==> config.mk <==
export PLATFORM = asap7
export DESIGN_NAME = mod_exp_ctrl
export DESIGN_NICKNAME = d
export VERILOG_FILES = /design/src/rtl/mod_exp_ctrl.sv
export SDC_FILE = /design/constraint.sdc
export NUM_CORES = 1
export LEC_CHECK = 0
export BUFFER_PORTS_ARGS = -buffer_cell BUFx3_ASAP7_75t_R
export CORE_UTILIZATION = 40
export CORNER = BC
export CTS_BUF_LIST = BUFx4_ASAP7_75t_R BUFx8_ASAP7_75t_R
export DETAILED_ROUTE_END_ITERATION = 10
export PLACE_DENSITY_LB_ADDON = 0.05
export SYNTH_ARGS = -nofsm -noshare
export SYNTH_HDL_FRONTEND = slang
export SYNTH_SLANG_ARGS = --single-unit
==> constraint.sdc <==
# times in ps, capacitances in fF
create_clock -name clk -period 660 [get_ports clk]
set_input_delay 165 -clock clk [delete_from_list [all_inputs] [get_ports clk]]
set_output_delay 165 -clock clk [all_outputs]
set_load 1 [all_outputs]
==> src/rtl/mod_exp_ctrl.sv <==
// Right-to-left square-and-multiply sequencer for one shared combinational mod_mul.
// Every exponent bit costs exactly one MUL cycle and one SQR cycle, whatever its value.
module mod_exp_ctrl #(
    parameter int unsigned LEN = 32
) (
    input  logic           clk,
    input  logic           rst,
    input  logic           start,
    input  logic [LEN-1:0] base,
    input  logic [LEN-1:0] exp,
    input  logic [LEN-1:0] modulus,
    output logic           busy,
    output logic           done,
    output logic           err,
    output logic [LEN-1:0] result,
    output logic           mul_en,
    output logic [LEN-1:0] mul_a,
    output logic [LEN-1:0] mul_b,
    output logic [LEN-1:0] mul_r,
    input  logic [LEN-1:0] mul_c
);

    localparam int unsigned CW = $clog2(LEN);

    typedef enum logic [1:0] {
        IDLE,
        MUL,
        SQR,
        FIN
    } state_t;

    state_t          state;
    logic [LEN-1:0]  mod_q;
    logic [LEN-1:0]  acc;
    logic [LEN-1:0]  b;
    logic [LEN-1:0]  e;
    logic [CW-1:0]   cnt;

    // Multiplier operands are registered for the state being entered, so the
    // values loaded on each transition are the ones that state will present.
    always_ff @(posedge clk) begin
        if (rst) begin
            state  <= IDLE;
            mod_q  <= '0;
            acc    <= '0;
            b      <= '0;
            e      <= '0;
            cnt    <= '0;
            busy   <= 1'b0;
            done   <= 1'b0;
            err    <= 1'b0;
            result <= '0;
            mul_en <= 1'b0;
            mul_a  <= '0;
            mul_b  <= '0;
            mul_r  <= '0;
        end else begin
            done <= 1'b0;
            case (state)
                IDLE: begin
                    if (start) begin
                        mod_q <= modulus;
                        b     <= base;
                        e     <= exp;
                        acc   <= LEN'(1);
                        cnt   <= '0;
                        busy  <= 1'b1;
                        if (modulus < LEN'(2) || base >= modulus) begin
                            state  <= FIN;
                            done   <= 1'b1;
                            err    <= 1'b1;
                            result <= '0;
                        end else begin
                            state  <= MUL;
                            err    <= 1'b0;
                            mul_en <= 1'b1;
                            mul_a  <= LEN'(1);
                            mul_b  <= base;
                            mul_r  <= modulus;
                        end
                    end
                end

                MUL: begin
                    // Product is always computed; only the write-back depends on the bit.
                    if (e[0]) begin
                        acc <= mul_c;
                    end
                    state <= SQR;
                    mul_a <= b;
                    mul_b <= b;
                    mul_r <= mod_q;
                end

                SQR: begin
                    b   <= mul_c;
                    e   <= e >> 1;
                    cnt <= cnt + CW'(1);
                    if (cnt == CW'(LEN - 1)) begin
                        state  <= FIN;
                        done   <= 1'b1;
                        err    <= 1'b0;
                        result <= acc;
                        mul_en <= 1'b0;
                        mul_a  <= '0;
                        mul_b  <= '0;
                        mul_r  <= '0;
                    end else begin
                        state <= MUL;
                        mul_a <= acc;
                        mul_b <= mul_c;
                        mul_r <= mod_q;
                    end
                end

                FIN: begin
                    state <= IDLE;
                    busy  <= 1'b0;
                end

                default: begin
                    state  <= IDLE;
                    busy   <= 1'b0;
                    mul_en <= 1'b0;
                    mul_a  <= '0;
                    mul_b  <= '0;
                    mul_r  <= '0;
                end
            endcase
        end
    end

endmodule

# Word level (Yosys, flattened, before mapping)
# Cells that the tools add are included.
# word_totals
word_cells,81
output_inout_bits,132
regBits,267
input_bits,131
# op_classes
magnitude_cmp,2
eq_ne,9
mux,41
n_reduce_logical,14
add_sub_neg,1
# ops
operator,n
$mux W32,16
$pmux W32 S3,3
$pmux W32 S2,4
$ge A32 B32 Y1,1
$lt A32 B2 Y1 const B,1
$ne A2 B2 Y1 const B,5
$pmux W5 S2,1
$reduce_and A3 Y1,3
$mux W1,8
$pmux W1 S2,4
$pmux W2 S4,1
$reduce_and A4 Y1,2
$mux W2,3
$reduce_and A2 Y1,3
$reduce_bool A2 Y1,3
$add A5 B1 Y5 const B,1
$eq A5 B5 Y1 const B,1
$mux W5,1
$eq A2 B2 Y1 const B,2
$reduce_bool A3 Y1,1
$eq A2 B1 Y1 const B,1
$logic_not A2 Y1,1
$logic_or A1 B1 Y1,1

# Logic depth before layout (Yosys ltp)
# Gate-level depths: netlist of the first run.
# logic_depth
depth_word,5
depth_mapped,11
ltp_nobuf,8

# Worst setup path before layout of the first run
# Ideal clock, no wire load.
# synth_timing
kind,input port to flip-flop
startpoint,in modulus[29]
endpoint,reg mul_a[15]
slack_ps,262.4
setup_ps,15.2
arrival_ps,382.4
path_stages,10
cell_sequence,OR4x1 -> OR5x1 -> OR4x1 -> OA211x2 -> AND3x1 -> BUFx6f -> AOI22x1 -> BUFx6f -> BUFx3 -> OA211x2
# synth_via
elab_chain_len,4
elab_cells_between_ends,5
classes_between,2 x order compare; 1 x eq/ne; 2 x reduce/logical
# synth_rtl
item,line_no,rtl
start: declaration,11,"input logic [LEN-1:0] modulus,"
$lt A32 B2 Y1 or $ge A32 B32 Y1 (tied branches),68,if (modulus < LEN'(2) || base >= modulus) begin
$logic_or A1 B1 Y1 *,68,
$ne A2 B2 Y1 (no line) *,n/a,
$reduce_and A3 Y1 (no line) *,n/a,
end signal: assignment,77,mul_a <= LEN'(1);
end signal: assignment,90,mul_a <= b;
end signal: assignment,105,mul_a <= '0;
end: declaration,17,"output logic [LEN-1:0] mul_a,"
# Every way passes the cells marked *; elsewhere a longest branch is shown, timed or not.
# A chain may end at the register's enable or synchronous reset.

# Worst setup path in the final report of the first run
# layout_timing
startpoint,in rst
endpoint,reg mul_a[10]
# layout_lines
item,line_no,rtl
start: declaration,7,"input logic rst,"
end signal: assignment,54,mul_a <= '0;
end signal: assignment,77,
end signal: assignment,90,
# No word-level cell between the ends.

==> results.toml, run 1 <==
[pwr]
leakagePower_nw = 131.1
power-per-cell-area_nw_per_um2 = 7761
vdd.ir_drop.worst_uv = 1814

[global_routing]
grt_pass1_wl_um = 9262
grtUsageTotal_pct = 12.20
grt_pass1_vias = 14850
overflow = 0
grt_max_degree = 115

[timing]
slew_viol_final = 0
final.setup.tns_ps = 0
period_share_pct = 61.43
relSlewSlack_pct = 15.21
worstMarginPinSlew_ps = 271.3
skew_ps = 3.248
final.min_clock_period_ps = 405.4
hold_viol = 0
finalSetupViolations = 0
rsz0062_at_grt = "no"
max_freq_mhz = 2466

[critical_path]
worstSetupPathType = "input port to register"
required_ps = 719
cp-startpoint = "rst"
cp_slowest_cell = "OA211x2"
crit_path_max_incr_delay_ps = 58
crit_family = "buffers and inverters"
crit_buf_inv = 3
cp.arrival_ps = 464
crit_fanout = 65
endpoint_kind = "register"
critPathLaunchType = "input port"
worstReg2RegStart = "state[1]"
crit_chain = "BUFx3 > INVx3 > BUFx16f > OA211x2"

[yosys]
netlist.area_leader.share_pct = 37.16
async_flop_share_pct = 0
syn_area_um2 = 209.5
ys_top_cells_by_area = "DFFHQNx1 37%, OA211x2 9.2%, AO221x1 6.9%, INVx1 6.4%, BUFx2 5.3%"
ys.flop_type = "DFFHQNx1"
synth_seq_cells = 267
seq_area_frac_synth_pct = 37.16
ys_types = 34
yosysTopAreaCell = "DFFHQNx1"
yosys_warnings = 1
avgSynthCellArea_um2 = 0.1321
syn_inst = 1586
syn-num-nets = 1717

[clock_tree]
numCtsBuffers = 35
hold_buffers = 0
cts_buffer_depth = 3
cts_tree = "built"
clk_pin_slew_worst_paths_ps = 11
cts.sinks = 267
clk_latency_ps = 63
cts_resized = 0
cts.root.buffer_cell = "BUFx8"
post_cts.repair.setup_buffers = 0
cts.htree.levels = 2

[finish]
final_common_cell = "INVx1"
area.growth.synth_to_final_pct = 13.21
final_cell_mix = "306 x INVx1, 280 x BUFx3, 267 x DFFHQNx1, 165 x OA211x2, 99 x AO221x1"
postLayoutCoreUtil_pct = 45.78
layoutNonFillerInstCount = 1940
drive_above_1_share_pct = 37.47
diodes = 0
nNetsFinal = 1879

[placed_design]
io_buffers = 262
place_congestion = 0.5757
post-dp-hpwl_um = 4104
place_inst = 1878

[floorplanning]
die_x_um = 24.89
io_pins = 263
rows = 84
die_area_um2 = 619.3
die_y_um = 24.89
core_area_um2 = 518.1
start_util_pct = 40.44

[routing]
routed-wl-m4_um = 723
dr.pass1.iters = 5
drcViolationCount = 0
antenna_left = 0
avgRoutedWirePerCell_um = 3.318
wl_m3_um = 3041
drt-total-wl_um = 6436
drt-initial-drc-count = 505
vias = 16740
wl_m2_um = 2464
avgViaCountPerCell = 8.629

[flow_run]
maxCapViolations = 0

[hold_path]
hold_class = "register to register"
hp-start = "e[7]"

[outcome]
status = "finished clean"
[per-stage QoR]
step / instance area (um2) / total power, mW / worst slack (ps) / hold WS [ps]
6_report: 237.2 / 1.841 / 254.6 / 39.69
5_1_grt: 237.2 / 1.894 / 254.1 / 41.11
4_1_cts: 236.9 / 1.848 / 241.1 / 40.20
3_5_place_dp: 227.6 / 1.274 / 166.9 / 39.26
3_3_place_gp: 227.6 / 1.273 / 164.4 / 39.42
2_1_floorplan: 209.5 / 1.139 / 262.4 / 38.22
[worst paths after layout]
kind / to / slack, ps / cells past startpoint
setup / recovery: mul_a[10] / 255 / 4
hold / removal: e[7] / 40 / 1
setup reg to reg: e[9] / 301 / 5
hold reg to reg: e[7] / 40 / 1
[routing by layer]
| metal | global-route usage, % | vias to the layer above | part of all wire [%] |
|---|---|---|---|
| M5 | 2.703 | 0 | 3.2 |
| M4 | 3.966 | 194 | 11 |
| M7 | 0 | - | 0 |
| M6 | 0 | 0 | 0 |
| M2 | 29.01 | 9312 | 38 |
| M3 | 23.85 | 1162 | 47 |
| M1 | - | 6072 | - |
[worst register-to-register path, stage by stage (launching register included)]
cell and delay, ps:
DFFHQNx1 59, INVx1 81, NAND2x2 14, BUFx6f 35, OA211x2 144, AOI211x1 12
[cell usage after synthesis, types with 32 or more instances]
cell type  instances
OAI22x1           59
AO222x2           32
NAND2x1           60
AOI211x1          62
BUFx2            153
DFFHQNx1         267
NOR2x1            35
AO21x1            64
AO221x1           99
AOI221x1          42
OA211x2          165
AND3x1            37
OA21x2            64
INVx1            307
[flip-flops by register name (all words and copies together) (netlist names), 2 cells and up]
register,flops
acc,32
b,32
cnt,5
e,32
mod_q,32
mul_a,32
mul_b,32
mul_r,32
result,32
state,2
[final cells by class]
class                   count  area [um2]
fillers                  2627       280.9
multi-input cells         852       106.3
flip-flops and latches    267       77.86
repair buffers            285       25.40
inverters                 307       13.46
clock buffers              57       9.025
well taps                 168       4.899
clock inverters             4      0.2479
[logic make-up after synthesis]
family	share of synthesized area (%)
xor gates and xnor gates	1.301
AOI/OAI and AO/OA	39.41
adders and majority gates	0.4384
buffers and inverters	12.17
DFF	37.16
and+or+nand+nor	9.520
[power breakdown]
group | switching (mW) | internal [mW] | leakage (nW)
logic | 0.266 | 0.240 | 80.0
registers | 0.0395 | 0.712 | 43.2
clock network | 0.236 | 0.348 | 7.83
total | 0.542 | 1.30 | 131
No activity file was read; power rests on OpenSTA's default activity.
==> inputs of run 2 (changes only) <==
==> constraint.sdc (replaced) <==
# times in ps, capacitances in fF
create_clock -name clk -period 370 [get_ports clk]
set_input_delay 92.5 -clock clk [delete_from_list [all_inputs] [get_ports clk]]
set_output_delay 92.5 -clock clk [all_outputs]
set_load 1 [all_outputs]
==> run 2 against run 1 <==
Register-to-register slack worse by 230 ps. Clock skew up 0.77 ps. Sequential cell count unchanged. Final cell count up 0.67%. Clock-buffer cell count down 5. Combinational power up 80%. Die area unchanged. Final area up 0.63%. Critical path depth up 5. Worst setup slack worse by 190 ps. Hold slack better by 0.18 ps.
==> results.toml, run 2 (synthesis results as in run 1) <==
[routing]
dr.pass1.iters = 6
avgRoutedWirePerCell_um = 3.236
drcViolationCount = 0
vias = 16840
avgViaCountPerCell = 8.621
drt-total-wl_um = 6320
drt-initial-drc-count = 612
antenna_left = 0

[finish]
area.growth.synth_to_final_pct = 13.93
nNetsFinal = 1900
final_common_cell = "INVx1"
n_fill_cell = 2771
diodes = 0
final_cell_mix = "306 x INVx1, 290 x BUFx3, 267 x DFFHQNx1, 165 x OA211x2, 99 x AO221x1"
layoutNonFillerInstCount = 1953
drive_above_1_share_pct = 37.93

[hold_path]
hold_class = "register to register"

[floorplanning]
start_util_pct = 40.44
die_x_um = 24.89
die_y_um = 24.89
die_area_um2 = 619.3
core_area_um2 = 518.1
io_pins = 263
rows = 84

[timing]
slew_viol_final = 0
rsz0062_at_grt = "no"
hold_viol = 0
skew_ps = 4.021
max_freq_mhz = 3254
final.min_clock_period_ps = 307.3
finalSetupViolations = 0
relSlewSlack_pct = 24.77
worstMarginPinSlew_ps = 240.7
period_share_pct = 83.05
final.setup.tns_ps = 0

[critical_path]
crit_buf_inv = 2
required_ps = 422
crit_chain = "BUFx3 > OR4x1 > OR5x1 > OR4x1 > OA211x2 > AND3x1 > AOI22x1 > BUFx6f > AOI221x1"
cp_slowest_cell = "OR5x1"
crit_top_cell = "OR4x1"
cp.arrival_ps = 360
critPathLaunchType = "input port"
crit_path_max_incr_delay_ps = 37
crit_family = "simple AND/OR/NAND/NOR gates"
worstSetupPathType = "input port to register"
endpoint_kind = "register"
crit_fanout = 34

[global_routing]
grt_max_degree = 115
grt_pass1_vias = 15000
overflow = 0
grtUsageTotal_pct = 12.00
grt_pass1_wl_um = 9175

[clock_tree]
hold_buffers = 0
cts_buffer_depth = 3
cts_resized = 0
numCtsBuffers = 35
clk_pin_slew_worst_paths_ps = 11
clk_latency_ps = 63
cts_tree = "built"
cts.sinks = 267
cts.root.buffer_cell = "BUFx8"
cts.htree.levels = 2
post_cts.repair.setup_buffers = 0

[placed_design]
post-dp-hpwl_um = 4294
place_inst = 1900
place_congestion = 0.5800
io_buffers = 262

[pwr]
vdd.ir_drop.worst_uv = 2922
fin_total_pwr_mw = 3.239
power-per-cell-area_nw_per_um2 = 13570
leakagePower_nw = 132.8

[outcome]
status = "finished clean"

[flow_run]
maxCapViolations = 0
-- run 2: cell types whose count changed in the layout (fill, tap and decap cells not counted) --
| cell | change |
|---|---|
| BUFx3 | +10 |
| INVx3 | -1 |
| INVx2 | -3 |
| BUFx8 | -2 |
| BUFx6f | +12 |
| BUFx16f | -1 |
| BUFx4 | -3 |
| INVx5 | +1 |
-- run 2: metrics by stage --
stage	util, %	worst slack [ps]	hold slack, ps	cell area (um2)
finish	46.07	62.72	39.87	238.7
CTS	46.07	75.30	40.20	238.7
global route	46.07	58.07	40.78	238.7
detailed placement	44.44	12.39	39.30	230.2
floorplan	-	44.87	38.22	209.5
global placement	44.44	16.58	39.33	230.2
-- run 2: layout make-up --
class / count / area (um2) / area share, %
Timing Repair Buffer: 306 / 27.70 / 11.61
Multi-Input combinational cell: 852 / 106.3 / 44.53
Tap cell: 168 / 4.899 / 2.053
Clock inverter: 1 / 0.1021 / 0.04276
Sequential cell: 267 / 77.86 / 32.62
Inverter: 307 / 13.46 / 5.638
Clock buffer: 52 / 8.369 / 3.506
-- run 2: layer usage --
metal,routed length [um],share of wire (%),vias to the layer above,GRT usage (%)
M1,-,-,6106,-
M2,2446,39,9325,28.16
M3,3012,48,1199,23.77
M4,651,10,206,3.621
M5,209,3.3,0,2.912
M6,0,0,0,0
M7,0,0,-,0
-- run 2: worst paths after layout --
| check | from | to | slack [ps] | cells after the start |
|---|---|---|---|---|
| max reg2reg | state[1] | e[11] | 72 | 5 |
| min reg2reg | e[2] | e[2] | 40 | 1 |
| max | modulus[12] | mul_r[6] | 63 | 9 |
| min | e[2] | e[2] | 40 | 1 |
-- run 2: where the power goes --
part | switching (mW) | total [mW] | internal, mW | leakage [nW]
combinational | 0.475 | 0.912 | 0.437 | 82.4
sequential | 0.0724 | 1.34 | 1.27 | 43.2
clock | 0.409 | 0.984 | 0.576 | 7.24
total | 0.956 | 3.24 | 2.28 | 133
==> inputs of run 3 (changes only) <==
==> constraint.sdc (replaced) <==
# times in ps, capacitances in fF
create_clock -name clk -period 320 [get_ports clk]
set_input_delay 80 -clock clk [delete_from_list [all_inputs] [get_ports clk]]
set_output_delay 80 -clock clk [all_outputs]
set_load 1 [all_outputs]
==> run 3 against run 2 <==
First-iteration DRC count grew 0.65%. Hold slack worse by 2.2 ps. Clock-buffer cell count rose by 7. Clock skew rose by 0.73 ps. Core utilization increased by 1.1 points. Worst setup slack worse by 35 ps. Sequential share of layout area down 0.77 points. Via count is 0.49% higher. Critical path depth is 1 lower. Final cell count is 3.0% higher. Sequential power grew 16%. Highest routed layer unchanged.
==> results.toml, run 3 (synthesis results as in run 1) <==
[flow_run]
maxCapViolations = 0

[floorplanning]
die_y_um = 24.89
io_pins = 263
die_x_um = 24.89
die_area_um2 = 619.3
core_area_um2 = 518.1
rows = 84
start_util_pct = 40.44

[clock_tree]
cts_buffer_depth = 3
cts.htree.levels = 2
cts_resized = 0
clk_latency_ps = 65
clk_pin_slew_worst_paths_ps = 12
post_cts.repair.setup_buffers = 0
numCtsBuffers = 35
hold_buffers = 0
cts_tree = "built"
cts.sinks = 267
cts.root.buffer_cell = "BUFx8"

[critical_path]
r2r_cells = 8
r2r_slack_ps = 27
crit_fanout = 63
cp.arrival_ps = 349
rr_endpoint = "mul_a[21]"
critPathLaunchType = "register"
worstReg2RegStart = "state[0]"
required_ps = 376
endpoint_kind = "register"
worstSetupPathType = "register to register"

[pwr]
p_sw_mw = 1.126
intPower_mw = 2.708
combPwrFrac_pct = 28.1
pwr-share-seq_pct = 40.4
swShare_pct = 29.37
leakagePower_nw = 138.5
fin_total_pwr_mw = 3.834
power-per-cell-area_nw_per_um2 = 15680
vdd.ir_drop.worst_uv = 3556
power_frac_clock_pct = 31.5

[routing]
avgRoutedWirePerCell_um = 3.162
vias = 16920
antenna_left = 0
dr.pass1.iters = 5
avgViaCountPerCell = 8.409
drcViolationCount = 0
drt-total-wl_um = 6361
drt-initial-drc-count = 616

[finish]
nNetsFinal = 1950
n_fill_cell = 2718
final_cell_mix = "330 x BUFx3, 306 x INVx1, 267 x DFFHQNx1, 165 x OA211x2, 99 x AO221x1"
drive_above_1_share_pct = 39.91
final_common_cell = "BUFx3"
area.growth.synth_to_final_pct = 16.70
diodes = 0
design_area_um2 = 244.5

[timing]
skew_ps = 4.751
finalSetupViolations = 0
final.min_clock_period_ps = 292.6
hold_viol = 0
worstMarginPinSlew_ps = 199.9
rsz0062_at_grt = "no"
relSlewSlack_pct = 37.54
max_freq_mhz = 3418
period_share_pct = 91.44
slew_viol_final = 0

[global_routing]
grt_max_degree = 88
overflow = 0
grt_pass1_wl_um = 9219
grt_pass1_vias = 15260
grtUsageTotal_pct = 12.09

[placed_design]
place_area_um2 = 235.2
place_congestion = 0.5608
post-dp-hpwl_um = 4456
io_buffers = 262

[hold_path]
hp-start = "modulus[16]"
min_to = "mod_q[16]"
min_path_cells = 2
hold_class = "input port to register"

[outcome]
status = "finished clean"
## run 3: metrics by stage
| stage | utilization [%] | hold WS, ps | TNS, ps | cells | setup WS [ps] |
|---|---|---|---|---|---|
| final | 47.19 | 37.66 | 0 | 2012 | 27.39 |
| after global routing | 47.19 | 35.09 | 0 | 2012 | 18.15 |
| after CTS | 47.19 | 35.62 | 0 | 2012 | 36.64 |
| after detailed placement | 45.39 | 39.24 | -1839 | 1950 | -22.41 |
| after global placement | 45.39 | 39.36 | -1473 | 1950 | -17.85 |
| after floorplan | - | 38.22 | 0 | 1586 | 7.371 |
## run 3: power by group through the flow
stage               Sequential (mW)  Clock [mW]  Combinational (mW)
global placement               1.59           0                1.07
finish                         1.55        1.21                1.08
floorplan                      1.57           0               0.777
detailed placement             1.58           0                1.08
CTS                            1.55        1.22                1.08
global route                   1.55        1.26                1.13
## run 3: worst max path at each step
stage / from / end / slack [ps] / depth (start not counted)
floorplan: modulus[29] / mul_a[15] / 7 / 10
CTS: state[0] / mul_a[28] / 37 / 8
global placement: modulus[13] / mul_a[28] / -18 / 9
global route: state[0] / mul_b[29] / 18 / 8
finish: state[0] / mul_a[21] / 27 / 8
detailed placement: modulus[27] / mul_a[28] / -22 / 9
## run 3: worst max-delay path: stages, from the launching register on
cell and delay [ps]:
DFFHQNx1 39, BUFx3 23, AND2x2 25, BUFx3 32, INVx1 19, BUFx6f 26
AOI22x1 31, BUFx3 28, OA211x2 30
## run 3: per-layer routing
layer / vias up / wire [um] / part of all wire [%] / global-route usage, %
M7: - / 0 / 0 / 0
M6: 0 / 0 / 0 / 0
M5: 0 / 220 / 3.5 / 2.932
M4: 208 / 687 / 11 / 4.129
M3: 1193 / 3065 / 48 / 24.25
M2: 9302 / 2388 / 38 / 27.56
M1: 6216 / - / - / -
## run 3: area by class of cell
| cell class | count | area (um2) | area share, % |
|---|---|---|---|
| Multi-Input combinational cell | 852 | 106.3 | 43.48 |
| Sequential cell | 267 | 77.86 | 31.85 |
| Timing Repair Buffer | 356 | 32.66 | 13.36 |
| Inverter | 307 | 13.46 | 5.505 |
| Clock buffer | 59 | 9.083 | 3.715 |
| Tap cell | 168 | 4.899 | 2.004 |
| Clock inverter | 3 | 0.2333 | 0.09542 |
